The PDK used here is IHP SG13G2 with a modified .lib file: the timing, capacitance and power values were changed, while the .lef, .gds and wire RC files are unchanged. All results below are for the modified .lib, and differ from what the original PDK gives.

### config.mk
export PLATFORM = ihp-sg13g2
export DESIGN_NAME = hit_merge_fifo_flat
export DESIGN_NICKNAME = d
export VERILOG_FILES = /design/src/rtl/hit_merge_fifo_if.sv /design/src/rtl/hit_merge_fifo.sv /design/src/flat_wrapper.sv
export SDC_FILE = /design/constraint.sdc
export NUM_CORES = 1
export LEC_CHECK = 0
export BUFFER_PORTS_ARGS = -buffer_cell sg13g2_buf_2
export CORE_MARGIN = 20
export CORE_UTILIZATION = 55
export DETAILED_ROUTE_END_ITERATION = 7
export LIB_FILES = /design/modified/sg13g2_stdcell_typ_1p20V_25C.lib
export PLACE_DENSITY = 0.76
export SETUP_SLACK_MARGIN = 0.15
export SLEW_MARGIN = 20
export SYNTH_ARGS = -nofsm -noshare
export SYNTH_HDL_FRONTEND = slang
export SYNTH_SLANG_ARGS = --single-unit
### constraint.sdc
create_clock -name clk -period 1.2 [get_ports clk]
set_input_delay 0.24 -clock clk [delete_from_list [all_inputs] [get_ports clk]]
set_output_delay 0.24 -clock clk [all_outputs]
set_load 0.005 [all_outputs]
### src/rtl/hit_merge_fifo_if.sv
// Upstream (R18) and downstream (R19) hit handshake bundle for hit_merge_fifo.
// The slave modport is the FIFO's view; the master modport is the surrounding pipeline's view.
interface hit_merge_fifo_if #(
  parameter int SIGFIG = 24,
  parameter int AXIS   = 3,
  parameter int COLORS = 3,
  parameter int DEPTH  = 8
);
  localparam int CW = $clog2(DEPTH) + 1;

  logic signed [1:0][AXIS-1:0][SIGFIG-1:0]   hit_R18S;
  logic        [1:0][COLORS-1:0][SIGFIG-1:0] color_R18U;
  logic        [1:0]                         hit_valid_R18H;
  logic                                      halt_RnnnnL;
  logic signed [AXIS-1:0][SIGFIG-1:0]        hit_R19S;
  logic        [COLORS-1:0][SIGFIG-1:0]      color_R19U;
  logic                                      hit_valid_R19H;
  logic                                      out_ready_R19H;
  logic        [CW-1:0]                      occupancy;

  modport slave (
    input  hit_R18S, color_R18U, hit_valid_R18H, out_ready_R19H,
    output halt_RnnnnL, hit_R19S, color_R19U, hit_valid_R19H, occupancy
  );

  modport master (
    output hit_R18S, color_R18U, hit_valid_R18H, out_ready_R19H,
    input  halt_RnnnnL, hit_R19S, color_R19U, hit_valid_R19H, occupancy
  );
endinterface

### src/rtl/hit_merge_fifo.sv
// Two-lane in, one-lane out hit FIFO between the dual-sample test stage and the framebuffer stage.
// Upstream is halted whenever fewer than two free slots remain, so a push can never overflow.
module hit_merge_fifo #(
  parameter int SIGFIG = 24,
  parameter int AXIS   = 3,
  parameter int COLORS = 3,
  parameter int DEPTH  = 8
) (
  input  logic                   clk,
  input  logic                   rst,
  hit_merge_fifo_if.slave        bus
);
  localparam int PW = $clog2(DEPTH);
  localparam int CW = PW + 1;

  logic [AXIS-1:0][SIGFIG-1:0]   r_mem_hit [DEPTH];
  logic [COLORS-1:0][SIGFIG-1:0] r_mem_col [DEPTH];
  logic [PW-1:0]                 r_wp;
  logic [PW-1:0]                 r_rp;
  logic [CW-1:0]                 r_cnt;

  logic          w_halt_n;
  logic          w_push0;
  logic          w_push1;
  logic [1:0]    w_n_in;
  logic          w_pop;
  logic [PW-1:0] w_wp_lane1;

  // Halt depends only on the registered count, never on out_ready.
  assign w_halt_n   = (r_cnt <= CW'(DEPTH - 2));
  assign w_push0    = w_halt_n & bus.hit_valid_R18H[0];
  assign w_push1    = w_halt_n & bus.hit_valid_R18H[1];
  assign w_n_in     = {1'b0, w_push0} + {1'b0, w_push1};
  assign w_pop      = (r_cnt != '0) & bus.out_ready_R19H;
  assign w_wp_lane1 = w_push0 ? r_wp + PW'(1) : r_wp;

  always_ff @(posedge clk or negedge rst) begin
    if (!rst) begin
      r_wp  <= '0;
      r_rp  <= '0;
      r_cnt <= '0;
    end else begin
      r_wp  <= r_wp + PW'(w_n_in);
      r_rp  <= r_rp + PW'(w_pop);
      r_cnt <= r_cnt + CW'(w_n_in) - CW'(w_pop);
    end
  end

  // Storage is deliberately not reset; valid is derived from r_cnt alone.
  always_ff @(posedge clk) begin
    if (w_push0) begin
      r_mem_hit[r_wp] <= bus.hit_R18S[0];
      r_mem_col[r_wp] <= bus.color_R18U[0];
    end
    if (w_push1) begin
      r_mem_hit[w_wp_lane1] <= bus.hit_R18S[1];
      r_mem_col[w_wp_lane1] <= bus.color_R18U[1];
    end
  end

  assign bus.halt_RnnnnL    = w_halt_n;
  assign bus.hit_valid_R19H = (r_cnt != '0);
  assign bus.hit_R19S       = r_mem_hit[r_rp];
  assign bus.color_R19U     = r_mem_col[r_rp];
  assign bus.occupancy      = r_cnt;

  a_cnt_range : assert property (@(posedge clk) disable iff (!rst) r_cnt <= CW'(DEPTH));
endmodule

### src/flat_wrapper.sv
// flat-port wrapper written by rule: the top's interface ports become plain ports
module hit_merge_fifo_flat 
#(
  parameter int SIGFIG = 24,
  parameter int AXIS   = 3,
  parameter int COLORS = 3,
  parameter int DEPTH  = 8
)
  (clk, rst, bus_hit_R18S, bus_color_R18U, bus_hit_valid_R18H, bus_out_ready_R19H, bus_halt_RnnnnL, bus_hit_R19S, bus_color_R19U, bus_hit_valid_R19H, bus_occupancy);
  hit_merge_fifo_if #(.SIGFIG(SIGFIG), .AXIS(AXIS), .COLORS(COLORS), .DEPTH(DEPTH)) bus_i ();
  input  logic clk;
  input  logic rst;
  input wire logic [$bits(bus_i.hit_R18S)-1:0] bus_hit_R18S;
  input wire logic [$bits(bus_i.color_R18U)-1:0] bus_color_R18U;
  input wire logic [$bits(bus_i.hit_valid_R18H)-1:0] bus_hit_valid_R18H;
  input wire logic [$bits(bus_i.out_ready_R19H)-1:0] bus_out_ready_R19H;
  output wire logic [$bits(bus_i.halt_RnnnnL)-1:0] bus_halt_RnnnnL;
  output wire logic [$bits(bus_i.hit_R19S)-1:0] bus_hit_R19S;
  output wire logic [$bits(bus_i.color_R19U)-1:0] bus_color_R19U;
  output wire logic [$bits(bus_i.hit_valid_R19H)-1:0] bus_hit_valid_R19H;
  output wire logic [$bits(bus_i.occupancy)-1:0] bus_occupancy;
  assign bus_i.hit_R18S = bus_hit_R18S;
  assign bus_i.color_R18U = bus_color_R18U;
  assign bus_i.hit_valid_R18H = bus_hit_valid_R18H;
  assign bus_i.out_ready_R19H = bus_out_ready_R19H;
  assign bus_halt_RnnnnL = bus_i.halt_RnnnnL;
  assign bus_hit_R19S = bus_i.hit_R19S;
  assign bus_color_R19U = bus_i.color_R19U;
  assign bus_hit_valid_R19H = bus_i.hit_valid_R19H;
  assign bus_occupancy = bus_i.occupancy;
  hit_merge_fifo #(.SIGFIG(SIGFIG), .AXIS(AXIS), .COLORS(COLORS), .DEPTH(DEPTH)) u_core (.clk(clk), .rst(rst), .bus(bus_i));
endmodule
### ihp-sg13g2_excerpts/config.mk
# From ihp-sg13g2/config.mk (excerpt)
# The design's config.mk overrides what is set with ?=.
export DONT_USE_CELLS += \
sg13g2_lgcp_1 \
sg13g2_sighold \
sg13g2_slgcp_1 \
sg13g2_dfrbp_2
export IO_PLACER_V ?= Metal2
export IO_PLACER_H ?= Metal3
export CORE_MARGIN ?= 17.5
export PLACE_DENSITY ?= 0.65
export MIN_ROUTING_LAYER    ?= Metal2
export MAX_ROUTING_LAYER    ?= Metal5
### ihp-sg13g2_excerpts/tech.lef
# From ihp-sg13g2/lef/sg13g2_tech.lef (excerpt)
LAYER Metal1
  TYPE ROUTING ;
  DIRECTION HORIZONTAL ;
  PITCH 0.42 ;
  WIDTH 0.16 ;
END Metal1
LAYER Metal2
  TYPE ROUTING ;
  DIRECTION VERTICAL ;
  PITCH 0.48 ;
  WIDTH 0.20 ;
END Metal2
LAYER Metal3
  TYPE ROUTING ;
  DIRECTION HORIZONTAL ;
  PITCH 0.42 ;
  WIDTH 0.20 ;
END Metal3
LAYER Metal4
  TYPE ROUTING ;
  DIRECTION VERTICAL ;
  PITCH 0.48 ;
  WIDTH 0.20 ;
END Metal4
LAYER Metal5
  TYPE ROUTING ;
  DIRECTION HORIZONTAL ;
  PITCH 0.42 ;
  WIDTH 0.20 ;
END Metal5
# From ihp-sg13g2/lef/sg13g2_stdcell.lef (excerpt)
SITE CoreSite
  CLASS CORE ;
  SIZE 0.48 BY 3.78 ;
END CoreSite
### ihp-sg13g2_excerpts/setRC.tcl
# From ihp-sg13g2/setRC.tcl (excerpt)
# kohm/um and pF/um, for estimates until the routed wires are extracted.
set_layer_rc -layer Metal2 -resistance 2.53519E-03 -capacitance 1.69121E-04
set_layer_rc -layer Metal3 -resistance 1.54329E-03 -capacitance 1.82832E-04
set_layer_rc -layer Metal4 -resistance 6.31424E-04 -capacitance 1.66454E-04
set_layer_rc -layer Metal5 -resistance 6.84051E-04 -capacitance 8.57431E-05
set_wire_rc -signal -resistance 2.07259E-03 -capacitance 1.73072E-04
set_wire_rc -clock -resistance 2.48603E-03 -capacitance 1.44812E-04
### ihp-sg13g2_excerpts/modified/cells.lib
/* modified .lib (not the original values) */
/* An excerpt, not the whole library; the values are the modified ones that the flow read. It holds,
   for a selection of cell families, the type with the most instances after synthesis (run 1). Some
   cells of the worst setup path after layout (run 1) are included. Delay tables are given for some
   arcs of that path, cut to the rows and columns near its slews and loads. The other tables are
   samples, cut to their first index points. Other cells, attributes and tables are omitted. */
/* /design/modified/sg13g2_stdcell_typ_1p20V_25C.lib (modified) */
library (sg13g2_stdcell_typ_1p20V_25C) {
  delay_model : table_lookup;
  capacitive_load_unit (1,pf);
  leakage_power_unit : "1pW";
  time_unit : "1ns";
  voltage_unit : "1V";
  input_threshold_pct_fall : 50;
  input_threshold_pct_rise : 50;
  nom_voltage : 1.2;
  output_threshold_pct_fall : 50;
  output_threshold_pct_rise : 50;
  slew_lower_threshold_pct_fall : 20;
  slew_lower_threshold_pct_rise : 20;
  slew_upper_threshold_pct_fall : 80;
  slew_upper_threshold_pct_rise : 80;
  power_lut_template (POWER_7x7ds1) {
    variable_1 : input_transition_time;
    variable_2 : total_output_net_capacitance;
  }
  lu_table_template (TIMING_DELAY_7x7ds1) {
    variable_1 : input_net_transition;
    variable_2 : total_output_net_capacitance;
  }
  power_lut_template (passive_POWER_7x1ds1) {
    variable_1 : input_transition_time;
  }
  cell (sg13g2_a22oi_1) {
    area : 10.8486;
    cell_leakage_power : 81.9304;
    pin (Y) {
      direction : "output";
      function : "!((A1*A2)+(B1*B2))";
      timing () {
        related_pin : "A1";
        timing_sense : negative_unate;
        timing_type : combinational;
        cell_rise (TIMING_DELAY_7x7ds1) {
          index_1 ("0.0186, 0.0966, 0.174");
          index_2 ("0.001, 0.0234, 0.039");
          values ( \
            "0.0335267, 0.115041, 0.170959", \
            "0.0508574, 0.135691, 0.19184", \
            "0.0611633, 0.152879, 0.209531" \
          );
        }
      }
      internal_power () {
        related_pin : "B2";
        rise_power (POWER_7x7ds1) {
          index_1 ("0.0186, 0.0966, 0.174");
          index_2 ("0.001, 0.0234, 0.039");
          values ( \
            "0.00478885, 0.00524105, 0.00521922", \
            "0.00429879, 0.00482259, 0.0049344", \
            "0.00439578, 0.00478667, 0.00477088" \
          );
        }
      }
    }
    pin (A1) {
      direction : "input";
      capacitance : 0.00285532;
    }
    pin (A2) {
      direction : "input";
      capacitance : 0.00284803;
    }
    pin (B1) {
      direction : "input";
      capacitance : 0.00279484;
    }
    pin (B2) {
      direction : "input";
      capacitance : 0.00277416;
    }
  }
  cell (sg13g2_and2_1) {
    area : 9.072;
    cell_leakage_power : 88.0704;
    pin (X) {
      direction : "output";
      function : "(A*B)";
      timing () {
        related_pin : "A";
        timing_sense : positive_unate;
        timing_type : combinational;
        cell_rise (TIMING_DELAY_7x7ds1) {
          index_1 ("0.0186, 0.0966, 0.174");
          index_2 ("0.001, 0.0234");
          values ( \
            "0.0649715, 0.13238", \
            "0.0965175, 0.16488", \
            "0.117219, 0.186391" \
          );
        }
      }
    }
    pin (A) {
      direction : "input";
      capacitance : 0.0030765;
    }
    pin (B) {
      direction : "input";
      capacitance : 0.00306871;
    }
  }
  cell (sg13g2_buf_2) {
    area : 9.072;
    cell_leakage_power : 123.451;
    pin (X) {
      direction : "output";
      function : "A";
      timing () {
        related_pin : "A";
        timing_sense : positive_unate;
        timing_type : combinational;
        cell_rise (TIMING_DELAY_7x7ds1) {
          index_1 ("0.0186, 0.0966");
          index_2 ("0.001, 0.0468, 0.078");
          values ( \
            "0.0347623, 0.0782452, 0.10538", \
            "0.0579752, 0.102128, 0.129233" \
          );
        }
        cell_fall (TIMING_DELAY_7x7ds1) {
          index_1 ("0.0186, 0.0966");
          index_2 ("0.001, 0.0468");
          values ( \
            "0.0378496, 0.0759922", \
            "0.0603438, 0.0992924" \
          );
        }
      }
    }
    pin (A) {
      direction : "input";
      capacitance : 0.00311692;
    }
  }
  cell (sg13g2_dfrbpq_1) {
    area : 48.9888;
    cell_leakage_power : 306.31;
    pin (Q) {
      direction : "output";
      function : "IQ";
    }
    pin (CLK) {
      direction : "input";
      capacitance : 0.00362828;
      internal_power () {
        rise_power (passive_POWER_7x1ds1) {
          index_1 ("0.0186, 0.0966, 0.174");
          values ( \
            "0.0157969, 0.0152445, 0.0152823" \
          );
        }
      }
    }
    pin (D) {
      direction : "input";
      capacitance : 0.0018597;
    }
    pin (RESET_B) {
      direction : "input";
      capacitance : 0.00666352;
    }
    ff (IQ,IQN) {
      clear : "RESET_B'";
      clocked_on : "CLK";
      next_state : "D";
    }
  }
  cell (sg13g2_dfrbpq_2) {
    area : 50.8032;
    pin (Q) {
      direction : "output";
      function : "IQ";
      timing () {
        related_pin : "CLK";
        timing_sense : non_unate;
        timing_type : rising_edge;
        cell_rise (TIMING_DELAY_7x7ds1) {
          index_1 ("0.0186, 0.0966");
          index_2 ("0.001, 0.0468, 0.078");
          values ( \
            "0.152406, 0.217713, 0.257352", \
            "0.186575, 0.251874, 0.291483" \
          );
        }
      }
    }
    pin (CLK) {
      direction : "input";
      capacitance : 0.00364057;
    }
    pin (D) {
      direction : "input";
      capacitance : 0.0018645;
    }
    pin (RESET_B) {
      direction : "input";
      capacitance : 0.00672124;
    }
    ff (IQ,IQN) {
      clear : "RESET_B'";
      clocked_on : "CLK";
      next_state : "D";
    }
  }
  cell (sg13g2_inv_1) {
    area : 5.4432;
    cell_leakage_power : 42.8422;
    pin (Y) {
      direction : "output";
      function : "!(A)";
      timing () {
        related_pin : "A";
        timing_sense : negative_unate;
        timing_type : combinational;
        cell_rise (TIMING_DELAY_7x7ds1) {
          index_1 ("0.0186, 0.0966");
          index_2 ("0.001, 0.0234, 0.039");
          values ( \
            "0.0166574, 0.0687665, 0.103791", \
            "0.0322651, 0.103177, 0.139597" \
          );
        }
      }
    }
    pin (A) {
      direction : "input";
      capacitance : 0.00286745;
    }
  }
  cell (sg13g2_mux2_1) {
    area : 18.144;
    pin (X) {
      direction : "output";
      function : "(!S*A0)+(S*A1)";
      timing () {
        related_pin : "A1";
        timing_sense : positive_unate;
        timing_type : combinational;
        cell_fall (TIMING_DELAY_7x7ds1) {
          index_1 ("0.0186, 0.0966");
          index_2 ("0.001, 0.0234, 0.039");
          values ( \
            "0.089234, 0.158027, 0.192542", \
            "0.118381, 0.188082, 0.222777" \
          );
        }
      }
    }
    pin (A0) {
      direction : "input";
      capacitance : 0.0025303;
    }
    pin (A1) {
      direction : "input";
      capacitance : 0.002625;
    }
    pin (S) {
      direction : "input";
      capacitance : 0.00459578;
    }
  }
  cell (sg13g2_mux4_1) {
    area : 38.1024;
    cell_leakage_power : 316.183;
    pin (X) {
      direction : "output";
      function : "(A0*(!S0*!S1))+(A1*(S0*!S1))+(A2*(!S0*S1))+(A3*(S0*S1))";
      internal_power () {
        related_pin : "S1";
        rise_power (POWER_7x7ds1) {
          index_1 ("0.0186, 0.0966");
          index_2 ("0.001, 0.0234");
          values ( \
            "0.00743647, 0.00773567", \
            "0.00772987, 0.00809227" \
          );
        }
      }
    }
    pin (A0) {
      direction : "input";
      capacitance : 0.00253198;
    }
    pin (A1) {
      direction : "input";
      capacitance : 0.00251136;
    }
    pin (A2) {
      direction : "input";
      capacitance : 0.00253076;
    }
    pin (A3) {
      direction : "input";
      capacitance : 0.00258696;
    }
    pin (S0) {
      direction : "input";
      capacitance : 0.00750639;
    }
    pin (S1) {
      direction : "input";
      capacitance : 0.00456643;
    }
  }
  cell (sg13g2_nand2_1) {
    area : 7.2576;
    cell_leakage_power : 52.8096;
    pin (Y) {
      direction : "output";
      function : "!(A*B)";
      timing () {
        related_pin : "A";
        timing_sense : negative_unate;
        timing_type : combinational;
        cell_rise (TIMING_DELAY_7x7ds1) {
          index_1 ("0.0186, 0.0966, 0.174");
          index_2 ("0.001, 0.0234, 0.039");
          values ( \
            "0.0159026, 0.0608022, 0.0910672", \
            "0.0305939, 0.0906591, 0.122004", \
            "0.0379255, 0.114316, 0.149404" \
          );
        }
      }
    }
    pin (A) {
      direction : "input";
      capacitance : 0.00349198;
    }
    pin (B) {
      direction : "input";
      capacitance : 0.00360353;
    }
  }
  cell (sg13g2_nor2_1) {
    area : 7.2576;
    cell_leakage_power : 82.9235;
    pin (Y) {
      direction : "output";
      function : "!(A+B)";
      timing () {
        related_pin : "A";
        timing_sense : negative_unate;
        timing_type : combinational;
        cell_rise (TIMING_DELAY_7x7ds1) {
          index_1 ("0.0186, 0.0966");
          index_2 ("0.001, 0.0234, 0.039");
          values ( \
            "0.0322999, 0.133146, 0.202276", \
            "0.0505202, 0.157111, 0.226473" \
          );
        }
      }
    }
    pin (A) {
      direction : "input";
      capacitance : 0.00407451;
    }
    pin (B) {
      direction : "input";
      capacitance : 0.00391154;
    }
  }
  cell (sg13g2_o21ai_1) {
    area : 9.072;
    cell_leakage_power : 149.435;
    pin (Y) {
      direction : "output";
      function : "!((A1+A2)*B1)";
      timing () {
        related_pin : "A1";
        timing_sense : negative_unate;
        timing_type : combinational;
        cell_rise (TIMING_DELAY_7x7ds1) {
          index_1 ("0.0186, 0.0966");
          index_2 ("0.001, 0.0234");
          values ( \
            "0.0594889, 0.199028", \
            "0.08486, 0.227868" \
          );
        }
      }
    }
    pin (A1) {
      direction : "input";
      capacitance : 0.00330412;
    }
    pin (A2) {
      direction : "input";
      capacitance : 0.00327379;
    }
    pin (B1) {
      direction : "input";
      capacitance : 0.00314544;
    }
  }
  cell (sg13g2_or2_1) {
    area : 9.072;
    cell_leakage_power : 99.9586;
    pin (X) {
      direction : "output";
      function : "(A+B)";
      timing () {
        related_pin : "A";
        timing_sense : positive_unate;
        timing_type : combinational;
        cell_rise (TIMING_DELAY_7x7ds1) {
          index_1 ("0.0186, 0.0966, 0.174");
          index_2 ("0.001, 0.0234");
          values ( \
            "0.032129, 0.0697344", \
            "0.0533123, 0.091216", \
            "0.0669733, 0.105372" \
          );
        }
      }
    }
    pin (A) {
      direction : "input";
      capacitance : 0.00261688;
    }
    pin (B) {
      direction : "input";
      capacitance : 0.00243495;
    }
  }
  cell (sg13g2_tiehi) {
    area : 7.2576;
    cell_leakage_power : 39.4849;
    pin (L_HI) {
      direction : "output";
      function : "1";
    }
  }
  cell (sg13g2_xnor2_1) {
    area : 14.5152;
    cell_leakage_power : 229.825;
    pin (Y) {
      direction : "output";
      function : "!(A^B)";
      timing () {
        related_pin : "A";
        timing_sense : non_unate;
        timing_type : combinational;
        cell_rise (TIMING_DELAY_7x7ds1) {
          index_1 ("0.0186, 0.0966, 0.174");
          index_2 ("0.001, 0.0234");
          values ( \
            "0.0495005, 0.169638", \
            "0.0745634, 0.198911", \
            "0.090133, 0.224194" \
          );
        }
      }
    }
    pin (A) {
      direction : "input";
      capacitance : 0.00640884;
    }
    pin (B) {
      direction : "input";
      capacitance : 0.00580067;
    }
  }
}
The following results are with the modified .lib, not the original.
# Cells and area after synthesis (run 1), for the excerpt's cell types
# synth_cells_by_type
cell	count	area_um2
dfrbpq_1	1162	56925.0
a22oi_1	1005	10902.8
nand2_1	726	5269.0
o21ai_1	586	5316.2
inv_1	580	3157.1
buf_2	300	2721.6
mux4_1	288	10973.5
mux2_1	288	5225.5
nor2_1	22	159.7
xnor2_1	5	72.6
and2_1	5	45.4
or2_1	4	36.3
tiehi	1	7.3
types not in the excerpt (23)	1049	10579.8
all cells	6021	111391.6

# Cell delays on the worst setup path of the routed design (run 1)
# Extracted parasitics: loads include the wires, and delays are computed at the effective capacitance, not at the whole load.
# layout_launch
kind	flip-flop to output port
launch_clk_at_ns	0.2598
# layout_path_arcs
cell	arc	edges	wire_delay_in_ns	input_transition_ns	fanout	load_cap_pF	cell_delay_ns
dfrbpq_2	CLK to Q	rise to rise	0.0000	0.0162	2	0.0282	0.1900
buf_8	A to X	rise to rise	0.0004	0.0623	6	0.0901	0.0676
buf_8	A to X	rise to rise	0.0014	0.0361	1	0.0218	0.0449
buf_16	A to X	rise to rise	0.0002	0.0153	7	0.1912	0.0486
buf_16	A to X	rise to rise	0.0143	0.0467	4	0.0578	0.0499
buf_2	A to X	rise to rise	0.0005	0.0178	1	0.0132	0.0460
mux4_1	S0 to X	rise to fall	0.0003	0.0232	1	0.0076	0.2034
mux2_1	A1 to X	fall to fall	0.0001	0.0468	1	0.0144	0.1408
buf_2	A to X	fall to fall	0.0004	0.0625	1	0.0109	0.0588
# layout_path_end
arrival_time_ns	1.1274
required_ns	0.9600
setup_slack_ns	-0.1674

The following results are with the modified .lib, not the original.
==> metrics.txt, run 1 <==
final setup vio count=144; hpwl dp=213 mm; unrepaired setup endpoints after global routing=yes; antenna violations before repair=3; Tot GR Track Use=14.4%; DRC violations left=0; worst stage delay on the critical path=0.20 ns; fin crit share=114%; Post-Route WL=282 mm; YS warnings=1; Pwr Density=1670 nW/um2; Tapcells=0; Final WS setup=-0.167 ns; die span in y=490 um; total gr overflow=0; share of cells above drive strength 1=15.0%; #FFs+latches synth=1162; routing usage on Metal3=22.9%; P&R area growth vs syn=25.8%; crit start category=flop; Crit. End Element=output pin; fill count=8505; largest net degree at the start of global routing=17; Netlist cell types=36; Final Critical Period=1.37 ns; worst endpoint required time=0.96 ns; Post-Synthesis Cells=6021; Hold Crit Class=in -> reg; Final Total Pwr=234 mW; H-Tree Depth=5; CTS tree=built; failing checks=max-fanout violations, negative setup slack; critical path's slowest cell=mux4_1; Critical Path Fanout Max=7; Slew headroom=92.3%; area occupied by multi-input gates=44100 um2; GPL Wtd Cong=0.555; Critical Path AT=1.13 ns; fin. max-slew vios=0; Max-Cap Viols=0; Leak Pwr=3360 nW; Sequential cell area=56900 um2; peak supply drop=58.0 mV; Max Root-Sink Buffers=4; cell class contributing the biggest share of worst-path delay=multiplexers; Die W=490 um; sequential area share after synthesis=51.1%; CP cell instances=buf_8, buf_8, buf_16, buf_16, buf_2, mux4_1, mux2_1, buf_2; top post-synthesis cells by area=dfrbpq_1 (51%), mux4_1 (9.9%), a22oi_1 (9.8%); WS Path Type=reg -> out; Final nets=8493; setup TNS=-17.71 ns; initial DRC count=4059; Core Area=201000 um2; routed len/inst=34.4 um; TritonRoute pass-1 iters=5; Mapped Avg Cell Area=18.5 um2; hold_buf cts=0; later-pin clock latency in the skew report=0.27 ns; GR Util Metal4=0.592%; Hold Fails Final Rpt=0; dominant cell type by area after synthesis=dfrbpq_1; number of global-route vias before repair=53500; Post-DRT Antenna Nets=0; die area=240000 um2; GRT Metal2 Usage=35.0%; synthesized area=111000 um2; initial cell density of the core=55.5%; Buffers on Ports=442; status=finished, violations left; clk sink count=1162; Vias/cell=6.66; Slew @ Worst Pin=0.193 ns; IO Pins=443; clk slew on worst S/H paths=0.02 ns; sum of buffers and inverters on the critical path=6; Num CTS Buffers=195; Root Buffer=buf_16; Cell Rows=118; Clock Skew=0.00878 ns; routed vias=54700; post-synth top area share=51.1%; Most Used Layer, Global Route=Metal2; fmax=731 MHz; first-pass GRT wire length=412 mm; pins over their fanout limit=1
==> through the flow <==
step	instances	util (%)	hold slack (ns)	area [um2]	setup WS [ns]
4_1_cts	8156	68.9	0.0109	138000	-0.252
6_report	8214	69.9	0.128	140000	-0.167
3_5_place_dp	7918	63.4	0.234	127000	-0.185
5_1_grt	8214	69.9	0.0328	140000	-0.306
2_1_floorplan	7172	-	0.221	120000	0.161
3_3_place_gp	7916	63.4	0.230	127000	-0.161
==> area by class of cell <==
type / instances / area share [%]
repair buffers: 1539 / 12.9
clock inverters: 1 / 0.0129
flip-flops and latches: 1162 / 40.6
tie cells: 1152 / 5.97
inverters: 580 / 2.25
multi-input cells: 3570 / 31.4
clock buffers: 209 / 6.77
diodes: 1 / 0.00388
==> metal layers <==
layer / share of wire [%] / routed length (um) / vias to the layer above
Metal1: - / - / 26100
Metal2: 50 / 140000 / 26000
Metal3: 44 / 123000 / 2667
Metal4: 6.2 / 17600 / 43
Metal5: 0.31 / 863 / -
==> worst min-delay path, cell delays in order <==
cell and delay [ns]:
buf_2 0.05, a22oi_1 0.04, o21ai_1 0.04
==> flip-flops by register name, indices dropped and copies added (netlist names) <==
| signal | cells |
|---|---|
| u_core.r_mem_col | 576 |
| u_core.bus.occupancy | 4 |
| u_core.r_mem_hit | 576 |
| u_core.r_rp | 3 |
| u_core.r_wp | 3 |
==> final timing paths <==
check	end	cells after the start	slack [ns]	from
max	bus_hit_R19S[57]	8	-0.17	u_core.r_rp[2]
min	u_core.r_mem_hit[2][36]	3	0.13	bus_hit_R18S[108]
max reg2reg	u_core.r_mem_hit[4][40]	9	0.03	u_core.r_wp[2]
min reg2reg	u_core.r_mem_col[5][61]	2	0.24	u_core.r_mem_col[5][61]
max in group asynchronous	u_core.r_rp[2]	2	0.82	rst
min in group asynchronous	u_core.r_rp[0]	1	0.15	rst
==> Yosys cell counts <==
cell type and count:
a21o_1 2, a21oi_1 588, a221oi_1 2, a22oi_1 1005, and2_1 5, and3_1 2, and3_2 1, and4_1 1
buf_1 289, buf_16 16, buf_2 300, buf_4 67, buf_8 36, dfrbpq_1 1162, inv_1 580, mux2_1 288
mux4_1 288, nand2_1 726, nand2b_1 3, nand2b_2 1, nand3_1 7, nand3b_1 2, nand4_1 2, nor2_1 22
nor2b_1 11, nor3_1 5, nor3_2 3, nor4_1 3, nor4_2 1, o21ai_1 586, or2_1 4, or2_2 2
or3_1 1, tiehi 1, xnor2_1 5, xor2_1 4
==> cells by family (layout without fill, tap and decap cells) <==
family                 Yosys count  in the layout  share of synthesized area, %
buffers and inverters         1288           2329                          9.45
flip-flops                    1162           1162                          51.1
XOR/XNOR                         9              9                         0.117
other                            1           1153                       0.00652
AND/OR/NAND/NOR                802            802                          5.38
AO/OA/AOI/OAI                 2183           2183                          19.4
multiplexers                   576            576                          14.5
==> power by group <==
part	switching, mW	internal, mW
Clock	14.6	33.1
Combinational	25.3	39.8
Sequential	7.55	114
Total	47.4	187
==> layout by cell type, fill, tap and decap left out, drive strengths merged, types with 7 or more instances in the layout <==
master / instances
dfrbpq: 1162
tiehi: 1152
nand2: 726
nor3: 8
buf: 1748
a22oi: 1005
nor2: 22
mux2: 288
inv: 581
a21oi: 588
nand3: 7
mux4: 288
nor2b: 11
o21ai: 586
==> what timing repair did <==
action | 4_1_cts | 5_1_grt
setup buffers | 28 | 57
pin swaps | 3 | 8
gates resized for setup | 144 | 140
endpoints found under the setup margin | 1282 | 1292
Power figures use the tool's default switching activity.
==> run 2: changes to the inputs <==
SETUP_SLACK_MARGIN = 0.5   (was 0.15)
The following results are with the modified .lib, not the original.
==> run 2 against run 1 <==
The flow still finishes with violations (max-fanout violations, negative setup slack); critical endpoint is now bus_hit_R19S[52]; die area did not move; setup slack improved by 0.00079 ns; sequential share of layout area shrank 2.5 points; largest cell class unchanged; power rose by 2.7%; final cell count increased by 1.6%; flip-flop and latch count did not move; clock power barely moved; cell area increased by 6.7%; critical path depth is the same; maximum frequency barely moved; first-iteration DRC count up 9.9%.
==> metrics.txt, run 2 (synthesis results as in run 1) <==
Root Buffer=buf_16; Buffers on Ports=442; Max-Cap Viols=0; crit start category=flop; Critical Path AT=1.13 ns; Cell Rows=118; worst endpoint required time=0.96 ns; Final Critical Period=1.37 ns; CP cell instances=buf_2, buf_8, buf_1, buf_8, buf_16, mux4_1, mux2_1, buf_2; antenna violations before repair=0; Leak Pwr=3220 nW; initial DRC count=4459; Core Area=201000 um2; Slew headroom=88.7%; clk slew on worst S/H paths=0.02 ns; hold_buf cts=0; sum of buffers and inverters on the critical path=6; share of cells above drive strength 1=20.2%; Post-DRT Antenna Nets=0; die span in y=490 um; Vias/cell=6.84; DRT Metal2 WL=152 mm; IO Pins=443; fin crit share=114%; GPL Wtd Cong=0.551; cell class contributing the biggest share of worst-path delay=multiplexers; beginning of the worst hold path=bus_hit_R18S[134]; status=finished, violations left; commonest non-fill, non-tap cell in the layout=dfrbpq_1; hpwl dp=216 mm; WS Path Type=reg -> out; largest net degree at the start of global routing=17; Crit. End Element=output pin; RR Startpoint=u_core.bus.occupancy[2]; DRC violations left=0; Slew @ Worst Pin=0.284 ns; CTS tree=built; final setup vio count=144; worst stage delay on the critical path=0.26 ns; TritonRoute pass-1 iters=7; fin. max-slew vios=0; Clock Skew=0.00699 ns; routed vias=57100; most frequent cells in the layout=dfrbpq_1 (1153), tiehi (1152), a22oi_1 (1005), buf_2 (661), nand2_1 (634); critical path startpoint=u_core.r_rp[2]; total gr overflow=0; initial cell density of the core=55.5%; Final nets=8627; Final Core Density=74.5%; clk sink count=1162; Metal4 routed WL=24.0 mm; Max Root-Sink Buffers=4; Hold Fails Final Rpt=0; Critical Path Fanout Max=6; peak supply drop=41.7 mV; Metal3 WL=130 mm; failing checks=max-fanout violations, negative setup slack; fmax=732 MHz; ANT cells=0; number of global-route vias before repair=54200; critical path's slowest cell=mux4_1; routed len/inst=36.7 um; setup TNS=-14.60 ns; first-pass GRT wire length=428 mm; Pwr Density=1610 nW/um2; Tot GR Track Use=15.0%; pins over their fanout limit=1; Hold Crit Class=in -> reg; later-pin clock latency in the skew report=0.26 ns; die area=240000 um2; H-Tree Depth=5; Tapcells=0; P&R area growth vs syn=34.2%; unrepaired setup endpoints after global routing=yes; Die W=490 um; Post-Route WL=307 mm; Final WS setup=-0.167 ns; Num CTS Buffers=195
==> run 2: worst paths after layout <==
path / endpoint / slack [ns] / depth (start not counted)
max reg2reg: u_core.r_mem_hit[6][34] / 0.06 / 16
min in group asynchronous: u_core.r_rp[0] / 0.18 / 1
max in group asynchronous: u_core.r_wp[0] / 0.81 / 2
max: bus_hit_R19S[52] / -0.17 / 8
min reg2reg: u_core.r_mem_col[5][20] / 0.24 / 2
min: u_core.r_mem_hit[4][62] / 0.13 / 3
==> run 2: final cells by class <==
cell class	count	area [um2]
Tie cell	1152	8360
Clock buffer	209	9480
Timing Repair Buffer	1673	26700
Multi-Input combinational cell	3570	44900
Fill cell	7520	51100
Inverter	580	3160
Clock inverter	1	18.1
Sequential cell	1162	56900
==> run 2: power breakdown <==
group	internal, mW	switching [mW]
clock	33.1	14.8
sequential	114	7.67
combinational	44.0	26.9
total	191	49.4
==> run 2: stage by stage <==
step                      power [mW]  cells  cell area, um2  setup slack [ns]  hold WS [ns]
after floorplan                  163   7172          127000             0.218         0.221
after global placement           177   7890          128000            0.0188         0.228
after detailed placement         180   7897          128000           -0.0648         0.234
after CTS                        234   8235          144000            -0.249       0.00946
after global routing             246   8347          150000            -0.308        0.0243
final                            240   8347          150000            -0.167         0.133
==> run 2: metal layers <==
| layer | track usage (%) | vias to the layer above | share of wire, % |
|---|---|---|---|
| Metal2 | 36.7 | 27300 | 50 |
| Metal5 | 0.0335 | - | 0.26 |
| Metal3 | 23.7 | 3361 | 42 |
| Metal1 | - | 26400 | - |
| Metal4 | 0.875 | 63 | 7.8 |
==> run 2: repair_timing <==
item / in CTS / in global routing
pin swaps: 64 / 119
setup buffers: 128 / 112
setup endpoints to repair: 1312 / 1311
gates resized for setup: 462 / 485
==> run 2: worst reg2reg max path, delay by kind of cell, from the launching register on <==
family | cells | stage delay [ns]
and+or+nand+nor | 3 | 0.18
DFF | 1 | 0.18
buffers and inverters | 11 | 0.56
AOI/OAI and AO/OA | 2 | 0.10
==> run 3: changes to the inputs <==
ABC_AREA = 1   (was unset)
BUFFER_PORTS_ARGS = unset   (was -buffer_cell sg13g2_buf_2)
DONT_BUFFER_PORTS = 1   (was unset)
PLACE_DENSITY = 0.72   (was 0.76)
SETUP_SLACK_MARGIN = unset   (was 0.5)
The following results are with the modified .lib, not the original.
==> run 3 against run 2 <==
Core utilization is 0.28 points lower; routed wire length is 33% higher; the flow still finishes with violations (max-fanout violations, negative setup slack); largest cell class is now multi-input gates; largest power group unchanged; die area is 22% higher.
==> metrics.txt, run 3 <==
Final WS setup=-0.100 ns; initial cell density of the core=55.8%; unrepaired setup endpoints after global routing=yes; TritonRoute pass-1 iters=5; Post-Route WL=409 mm; die span in y=542 um; most frequent cells after synthesis=nand2_1 (2769), nand3_1 (1306), dfrbpq_1 (1162), a21oi_1 (871), nor2_1 (869); total gr overflow=0; fin. max-slew vios=0; number of global-route vias before repair=76100; Crit. End Element=output pin; sequential area share after synthesis=41.2%; Leak Pwr=3870 nW; Final nets=13200; Max-Cap Viols=0; Final Total Pwr=282 mW; Hold WS=0.114 ns; dominant cell type by area after synthesis=dfrbpq_1; later-pin clock latency in the skew report=0.27 ns; Vias/cell=6.31; hpwl dp=288 mm; peak supply drop=46.7 mV; Slew @ Worst Pin=0.244 ns; Post-DRT Antenna Nets=0; pins over their fanout limit=1; commonest non-fill, non-tap cell in the layout=nand2_1; P&R area growth vs syn=33.2%; Post-Synthesis Cells=10500; synthesized area=138000 um2; Num CTS Buffers=195; Netlist cell types=26; routed len/inst=31.6 um; Primary FF master, synth=dfrbpq_1; Slew headroom=90.3%; status=finished, violations left; Max Root-Sink Buffers=4; fill count=10500; DRC violations left=0; Tot GR Track Use=16.6%; clk slew on worst S/H paths=0.02 ns; WS Path Type=reg -> out; Tapcells=0; Final Critical Period=1.30 ns; Hold Fails Final Rpt=0; fin crit share=108%; placed cell areas=155000 um2; H-Tree Depth=5; worst endpoint required time=0.96 ns; GPL Wtd Cong=0.516; final setup vio count=926; #FFs+latches synth=1162; die area=293000 um2; top layer in use=Metal5; most frequent cells in the layout=nand2_1 (2562), nand3_1 (1306), dfrbpq_1 (1159), tiehi (1152), a21oi_1 (775); Critical Path AT=1.06 ns; post-synth top area share=41.2%; Core Area=248000 um2; Mapped Avg Cell Area=13.2 um2; initial DRC count=7051; share of cells above drive strength 1=15.9%; clk sink count=1162; fmax=769 MHz; most frequent cell after synthesis=nand2_1; Cell Rows=131; antenna violations before repair=10; Metal4 routed WL=35.3 mm; Final Core Density=74.3%; IO Pins=443; crit start category=flop; Metal3 WL=181 mm; Root Buffer=buf_16; Pwr Density=1530 nW/um2; Clock Skew=0.0104 ns; DRT Metal2 WL=192 mm; pre-CTS setup slack=-0.179 ns; Hold Crit Class=in -> reg; final instance area=184000 um2; routed vias=81600; largest net degree at the start of global routing=17; YS warnings=1; CTS tree=built; top post-synthesis cells by area=dfrbpq_1 (41%), nand2_1 (15%), nand3_1 (8.6%); failing checks=max-fanout violations, negative setup slack; first-pass GRT wire length=577 mm; Die W=542 um; Buffers on Ports=0; Critical Path Fanout Max=8
[run 3: cell families (layout without fill, tap and decap cells)]
| kind of cell | after synthesis | count (layout) | synth area share [%] |
|---|---|---|---|
| buffers and inverters | 1726 | 3032 | 11.9 |
| DFF | 1162 | 1162 | 41.2 |
| AOI/OAI and AO/OA | 1308 | 1308 | 8.95 |
| muxes | 144 | 144 | 1.89 |
| and+or+nand+nor | 6109 | 6109 | 36.1 |
| xor gates and xnor gates | 6 | 6 | 0.0630 |
| other | 1 | 1172 | 0.00525 |
[run 3: cell type report]
class | instances | area (um2) | share of cell area (%)
Antenna cell | 20 | 109 | 0.0591
Clock buffer | 209 | 9480 | 5.14
Clock inverter | 1 | 18.1 | 0.00985
Inverter | 456 | 2620 | 1.42
Multi-Input combinational cell | 7567 | 66700 | 36.2
Sequential cell | 1162 | 56900 | 30.9
Tie cell | 1152 | 8360 | 4.54
Timing Repair Buffer | 2366 | 40000 | 21.7
[run 3: metrics by stage]
step	TNS, ns	instances
2_1_floorplan	0	11600
3_3_place_gp	-44.98	12100
3_5_place_dp	-53.51	12100
4_1_cts	-25.31	12800
5_1_grt	-127.52	12900
6_report	-26.91	12900
[run 3: metal layers]
layer,vias to the layer above,track usage (%)
Metal4,76,1.21
Metal1,39200,-
Metal5,-,0.0765
Metal2,37700,39.0
Metal3,4608,27.3
[run 3: worst max-delay path, cell delays in order, from the launching register on]
cell	delay, ns
dfrbpq_2	0.18
buf_8	0.05
buf_16	0.05
buf_16	0.05
buf_16	0.05
buf_16	0.04
buf_1	0.04
o21ai_1	0.13
nor2_2	0.07
nor2_2	0.04
a22oi_1	0.07
[run 3: power by group]
group          internal, mW  total, mW  switching [mW]
Combinational          60.3        115            54.6
Clock                  33.1       48.3            15.2
Sequential              112        119            7.21
Total                   205        282            77.0
[run 3: repair_timing]
action | CTS | global route
endpoints found under the hold margin | 945 | 14
setup endpoints to repair | 1178 | 1280
pin swaps | 170 | 380
setup buffers | 61 | 168
hold buffers | 343 | 13
gates resized for setup | 372 | 1080
[run 3: final timing paths]
kind / from / end / depth (start not counted) / slack, ns
max in group asynchronous: rst / u_core.r_rp[2] / 2 / 0.51
min in group asynchronous: rst / u_core.r_wp[2] / 1 / 0.41
hold reg to reg: u_core.r_mem_col[6][50] / u_core.r_mem_col[6][50] / 2 / 0.24
setup reg to reg: u_core.bus.occupancy[2] / u_core.r_mem_hit[5][44] / 21 / -0.09
setup / recovery: u_core.r_rp[2] / bus_hit_R19S[22] / 10 / -0.10
hold / removal: bus_hit_R18S[29] / u_core.r_mem_hit[5][29] / 4 / 0.11
